### config.mk
export PLATFORM = asap7
export DESIGN_NAME = clock_step_ctrl
export DESIGN_NICKNAME = d
export VERILOG_FILES = /design/src/rtl/clock_step_ctrl.sv
export SDC_FILE = /design/constraint.sdc
export NUM_CORES = 1
export LEC_CHECK = 0
export ABC_AREA = 1
export BUFFER_PORTS_ARGS = -buffer_cell BUFx2_ASAP7_75t_R
export CELL_PAD_IN_SITES_DETAIL_PLACEMENT = 2
export CELL_PAD_IN_SITES_GLOBAL_PLACEMENT = 2
export CORE_ASPECT_RATIO = 1.25
export CORE_MARGIN = 1.5
export CORE_UTILIZATION = 40
export CORNER = BC
export CTS_CLUSTER_DIAMETER = 8
export DETAILED_ROUTE_END_ITERATION = 8
export PLACE_DENSITY = 0.86
export SLEW_MARGIN = 20
export SYNTH_ARGS = -nofsm -noshare
export SYNTH_HDL_FRONTEND = slang
export SYNTH_SLANG_ARGS = --single-unit
### constraint.sdc
# times in ps, capacitances in fF
create_clock -name clk -period 345 [get_ports clk]
set_input_delay 17.25 -clock clk [delete_from_list [all_inputs] [get_ports clk]]
set_output_delay 17.25 -clock clk [all_outputs]
set_load 1 [all_outputs]
### src/rtl/clock_step_ctrl.sv
// Execution-control front end: produces the processor advance enable, either
// every cycle (free-run) or as a burst per debounced button press (step).
module clock_step_ctrl #(
   parameter int DEBOUNCE_CYCLES = 4,
   parameter int STEP_BURST      = 1,
   parameter int CNT_W           = 32
) (
   input  logic             clk,
   input  logic             rst,
   input  logic             clk_step,
   input  logic             clk_select,
   output logic             cpu_en,
   output logic             mode_step,
   output logic [CNT_W-1:0] cycle_count
);
   localparam int DB_W    = $clog2(DEBOUNCE_CYCLES + 1);
   localparam int BURST_W = $clog2(STEP_BURST + 1);

   localparam logic [1:0] HOLD  = 2'd0;
   localparam logic [1:0] RUN   = 2'd1;
   localparam logic [1:0] IDLE  = 2'd2;
   localparam logic [1:0] BURST = 2'd3;

   logic [1:0]         meta_reg;
   logic [1:0]         sync_reg;
   logic               step_sync;
   logic               sel_sync;
   logic               btn_db_reg;
   logic               btn_prev_reg;
   logic               press;
   logic [DB_W-1:0]    db_cnt_reg;
   logic [1:0]         state_reg;
   logic [1:0]         state_next;
   logic [1:0]         hold_cnt_reg;
   logic [BURST_W-1:0] burst_cnt_reg;

   // Bit 0 carries the step button, bit 1 the mode switch.
   always_ff @(posedge clk or posedge rst) begin
      if (rst) begin
         meta_reg <= '0;
         sync_reg <= '0;
      end else begin
         meta_reg <= {clk_select, clk_step};
         sync_reg <= meta_reg;
      end
   end

   assign step_sync = sync_reg[0];
   assign sel_sync  = sync_reg[1];

   // The level flips on the DEBOUNCE_CYCLES-th consecutive differing sample.
   always_ff @(posedge clk or posedge rst) begin
      if (rst) begin
         btn_db_reg   <= 1'b0;
         btn_prev_reg <= 1'b0;
         db_cnt_reg   <= '0;
      end else begin
         btn_prev_reg <= btn_db_reg;
         if (step_sync == btn_db_reg) begin
            db_cnt_reg <= '0;
         end else if (db_cnt_reg == DB_W'(DEBOUNCE_CYCLES - 1)) begin
            btn_db_reg <= step_sync;
            db_cnt_reg <= '0;
         end else begin
            db_cnt_reg <= db_cnt_reg + DB_W'(1);
         end
      end
   end

   assign press = btn_db_reg & ~btn_prev_reg;

   always_comb begin
      state_next = state_reg;
      case (state_reg)
         HOLD: begin
            if (hold_cnt_reg == 2'd2) begin
               state_next = sel_sync ? IDLE : RUN;
            end
         end
         RUN: begin
            if (sel_sync) begin
               state_next = IDLE;
            end
         end
         IDLE: begin
            // A mode change outranks a simultaneous press.
            if (!sel_sync) begin
               state_next = RUN;
            end else if (press) begin
               state_next = BURST;
            end
         end
         BURST: begin
            if (burst_cnt_reg == BURST_W'(1)) begin
               state_next = IDLE;
            end
         end
         default: state_next = HOLD;
      endcase
   end

   always_ff @(posedge clk or posedge rst) begin
      if (rst) begin
         state_reg     <= HOLD;
         hold_cnt_reg  <= '0;
         burst_cnt_reg <= '0;
         cpu_en        <= 1'b0;
         mode_step     <= 1'b0;
         cycle_count   <= '0;
      end else begin
         state_reg   <= state_next;
         cpu_en      <= (state_next == RUN) || (state_next == BURST);
         mode_step   <= (state_next == IDLE) || (state_next == BURST);
         cycle_count <= cycle_count + CNT_W'(cpu_en);
         if ((state_reg == HOLD) && (hold_cnt_reg != 2'd2)) begin
            hold_cnt_reg <= hold_cnt_reg + 2'd1;
         end
         if ((state_reg == IDLE) && (state_next == BURST)) begin
            burst_cnt_reg <= BURST_W'(STEP_BURST);
         end else if (state_reg == BURST) begin
            burst_cnt_reg <= burst_cnt_reg - BURST_W'(1);
         end
      end
   end

endmodule

# Word-level counts from Yosys, hierarchy flattened
# Index checks and enable logic that the tools add are counted.
dict set report word_totals {
  elab_cells 46
  ff_bits 48
  out_inout_bits 34
  input_bits 4
}
dict set report op_classes {
  n_reduce_logical 7
  eq_ne 10
  bitwise_logic 3
  add_sub_neg 4
  n_mux 11
}
# cell count
set op_table {}
lappend op_table {{32-bit by 1-bit adder with 32-bit output} 1}
lappend op_table {{2-bit 2-to-1 mux} 6}
lappend op_table {{2-bit == test (second input constant)} 5}
lappend op_table {{2-bit case mux with 4 select lines} 1}
lappend op_table {{3-bit 2-to-1 mux} 2}
lappend op_table {{2-bit by 1-bit == test with 1-bit output (second input constant)} 2}
lappend op_table {{3-bit by 1-bit adder with 3-bit output (second input constant)} 1}
lappend op_table {{3-bit by 2-bit == test with 1-bit output (second input constant)} 1}
lappend op_table {{2-bit by 1-bit adder with 2-bit output (second input constant)} 1}
lappend op_table {{1-bit logical AND} 2}
lappend op_table {{2-bit zero test} 1}
lappend op_table {{1-bit logical OR} 2}
lappend op_table {{1-bit 2-to-1 mux} 2}
lappend op_table {{2-bit != test (second input constant)} 1}
lappend op_table {{1-bit inverter} 2}
lappend op_table {{2-bit AND reduction} 1}
lappend op_table {{2-bit nonzero test} 1}
lappend op_table {{1-bit bitwise AND} 1}
lappend op_table {{1-bit == test} 1}
lappend op_table {{1-bit subtractor (second input constant)} 1}

# Depth between registers and ports, before layout
dict set report depth {
  depth_word 8
  ltp_mapped 7
  mapped_depth_nobuf 7
}

# Worst setup path before layout
# OpenSTA, ideal clock, no wires.
dict set report synth_path {
  path_type {register to register}
  start {register cpu_en}
  end {register cycle_count[30]}
  t_required_ps 330.3
  setup_slack_ps 163.8
  path_buffers 0
  stages_incl_launch_ff 7
  arrival_time_ps 166.5
  period_less_slack_ps 181.2
  setup_time_ps 14.7
  path_cell_list {DFFASRHQNx1 > NOR2x2 > NAND2x2 > NOR2x2 > NAND2x2 > NOR2x1 > XOR2x2}
}
dict set report synth_between {
  elab_chain_cells 1
}
# element line
set synth_lines {}
lappend synth_lines {{start, declared} 12} ;# output logic cpu_en,
lappend synth_lines {{start signal, assigned} 112} ;# cpu_en <= (state_next == RUN) || (state_next == BURST);
lappend synth_lines {{32-bit by 1-bit adder with 32-bit output} 114} ;# cycle_count <= cycle_count + CNT_W'(cpu_en);
lappend synth_lines {{end signal, assigned} 114}
lappend synth_lines {{end, declared} 14} ;# output logic [CNT_W-1:0] cycle_count
# Every way passes these cells.
# A chain may end at the register's enable or synchronous reset.

# Worst setup path after layout
# Same ends and word-level chain as after synthesis.

==> results.py <==
metrics = {
    "status": {
        "status": "finished clean",
    },
    "global_route": {
        "overflow": 0,
        "grtUsageTotal": 0.0603,
        "grt_pass1_vias": 2471,
        "grt_max_degree": 31,
        "grt_pass1_wl_um": 1240,
    },
    "sta": {
        "whs_ps": 6.04,
        "fin_setup_tns_ps": 0,
        "worst_slew_pin_slew_ps": 197,
        "fin_skew_ps": 4.94,
        "setup_slack_ps": 146,
        "relSlewSlack": 0.383,
        "slew_violations": 0,
        "setup_viol": 0,
        "fmax_ghz": 5.02,
        "rsz0062_at_grt": "false",
        "min_period_ps": 199,
        "hold_viol": 0,
        "fin_crit_sh": 0.577,
    },
    "layout": {
        "nFillCells": 628,
        "area_delta_synth_final_pct": 22.2,
        "final_cells": 438,
        "multi_input_area_um2": 18.0,
        "final_util": 0.506,
        "nNetsFinal": 363,
        "diodes": 0,
        "layout.area.seq_um2": 17.4,
        "final_area_um2": 46.1,
        "drive_gt1_frac": 0.281,
        "largest_reg_flops": 32,
    },
    "setup_path": {
        "cp-end-kind": "flip-flop",
        "crit_buf_inv": 0,
        "crit_path_start_kind": "flip-flop",
        "required_ps": 376,
        "cp.arrival_ps": 230,
        "path_delay_family": "simple AND/OR/NAND/NOR gates",
        "cp_cell_sequence": "NOR2x2, NAND2x2, NOR2x2, NAND2x2, NOR2x1, XOR2x2",
        "worstPathMaxFanout": 8,
        "critPathSlowestCell": "DFFASRHQNx1",
        "path_class": "flip-flop to flip-flop",
        "critPathMaxStageDelay_ps": 64,
    },
    "logic_synthesis": {
        "synth_top_cell_by_area": "DFFASRHQNx1",
        "synthCells": 263,
        "synth.cells.most_frequent": "NOR2x1 (55), INVx1 (50), DFFASRHQNx1 (46)",
        "seq_area_frac_synth": 0.463,
        "synth_top_cell_area_share": 0.463,
        "synth-seq-cells": 46,
        "ys_warn_count": 1,
        "async_reset_ff_frac": 1.00,
        "yosys_most_used_dff": "DFFASRHQNx1",
        "syn_area_per_cell_um2": 0.143,
        "synthTopCellsByArea": "DFFASRHQNx1 (46%), NOR2x1 (13%), XOR2x2 (10%), NAND2x1 (7.2%), INVx1 (5.8%)",
        "synth_area_um2": 37.7,
        "yosysMostFrequentCell": "NOR2x1",
        "ys_types": 20,
    },
    "clocking": {
        "postCtsResizedCells": 0,
        "clk_latency_ps": 43,
        "cts_tree": "built",
        "ctsLongestPathBuffers": 2,
        "cts_hold_buf": 6,
        "clk_pin_slew_ps": 32,
        "cts_setup_buffers": 0,
        "root_buffer": "BUFx2",
        "cts_sinks": 46,
        "numCtsBuffers": 5,
        "htreeDepth": 2,
    },
    "floorplan": {
        "num_rows": 39,
        "coreArea_um2": 91.0,
        "die_x_um": 11.7,
        "ios": 38,
        "dieArea_um2": 162,
        "die_h_um": 13.9,
        "start_util": 0.414,
    },
    "placement": {
        "port_buffers": 37,
        "hpwl_um": 638,
        "gp_congestion": 0.503,
        "place_area_um2": 44.7,
        "placedCellCount": 424,
        "place_ws_ps": 151,
    },
    "power": {
        "p_leak_nw": 20.6,
        "p_per_area_nw_per_um2": 11000,
        "max-vdd-ir-drop_mv": 3.30,
        "power_mw": 0.506,
    },
    "route": {
        "wirelength_um": 774,
        "drc": 0,
        "avgViaCountPerCell": 5.43,
        "ant_nets": 0,
        "drt_iter0_drc": 37,
        "wire_per_inst_um": 1.77,
        "vias": 2379,
        "dr.pass1.iters": 3,
    },
    "flow_run": {
        "maxCapViolCount": 0,
    },
    "worst_hold_path": {
        "min_path_type": "input port to flip-flop",
    },
}
==> routing by layer <==
| layer | vias up | global-route usage | routed length (um) |
|---|---|---|---|
| M1 | 913 | - | - |
| M5 | 0 | 0.0181 | 24 |
| M4 | 27 | 0.0202 | 34 |
| M7 | - | 0 | 0 |
| M2 | 1374 | 0.114 | 286 |
| M3 | 65 | 0.138 | 429 |
| M6 | 0 | 0 | 0 |
==> cells by family (layout without fill, tap and decap cells) <==
| kind of cell | after synthesis | count (layout) | share of synthesized area |
|---|---|---|---|
| buf+inv | 51 | 103 | 0.0596 |
| simple gates | 123 | 123 | 0.319 |
| flops | 46 | 46 | 0.463 |
| other cells | 1 | 46 | 0.00116 |
| compound gates | 15 | 15 | 0.0422 |
| xor+xnor | 27 | 27 | 0.116 |
==> cell type report <==
class	instances	area share
clock buffers	7	0.0180
clock inverters	1	0.00158
inverters	51	0.0487
multi-input cells	165	0.390
flip-flops and latches	46	0.379
well taps	78	0.0494
tie cells	46	0.0437
repair buffers	44	0.0700
==> power breakdown <==
part	leakage [nW]	switching, mW	internal, mW
logic	15.0	0.0814	0.0820
registers	4.90	0.0312	0.183
clock network	0.723	0.0676	0.0608
total	20.6	0.180	0.326
==> worst paths after layout <==
kind | startpoint | to | slack [ps] | depth (start not counted)
max | cpu_en$_DFF_PP0_ | cycle_count[30]$_DFF_PP0_ | 146 | 6
min | clk_step | meta_reg[0]$_DFF_PP0_ | 6 | 4
max reg2reg | cpu_en$_DFF_PP0_ | cycle_count[30]$_DFF_PP0_ | 146 | 6
min reg2reg | meta_reg[0]$_DFF_PP0_ | sync_reg[0]$_DFF_PP0_ | 32 | 1
max in group asynchronous | rst | cycle_count[2]$_DFF_PP0_ | 251 | 3
min in group asynchronous | rst | sync_reg[1]$_DFF_PP0_ | 17 | 2
==> layout by cell type, fill, tap and decap left out <==
master / count
TIEHIx1: 46
OR4x1: 1
OR2x2: 1
BUFx3: 1
OA21x2: 3
OAI21x1: 1
BUFx2: 48
DFFASRHQNx1: 46
INVx2: 1
XOR2x1: 2
NOR2x1: 55
AND3x1: 7
NAND2x2: 3
INVx1: 50
XOR2x2: 24
AND2x2: 9
BUFx12: 2
AOI21x1: 7
NAND3x1: 9
INVx3: 1
XNOR2x2: 1
NOR2x2: 7
AO21x1: 4
NAND2x1: 31
==> worst min-delay path, stage by stage <==
cell and delay, ps:
BUFx2 10, BUFx2 12, BUFx2 12, BUFx2 12
Note: power is estimated with default switching activity, not from simulation.
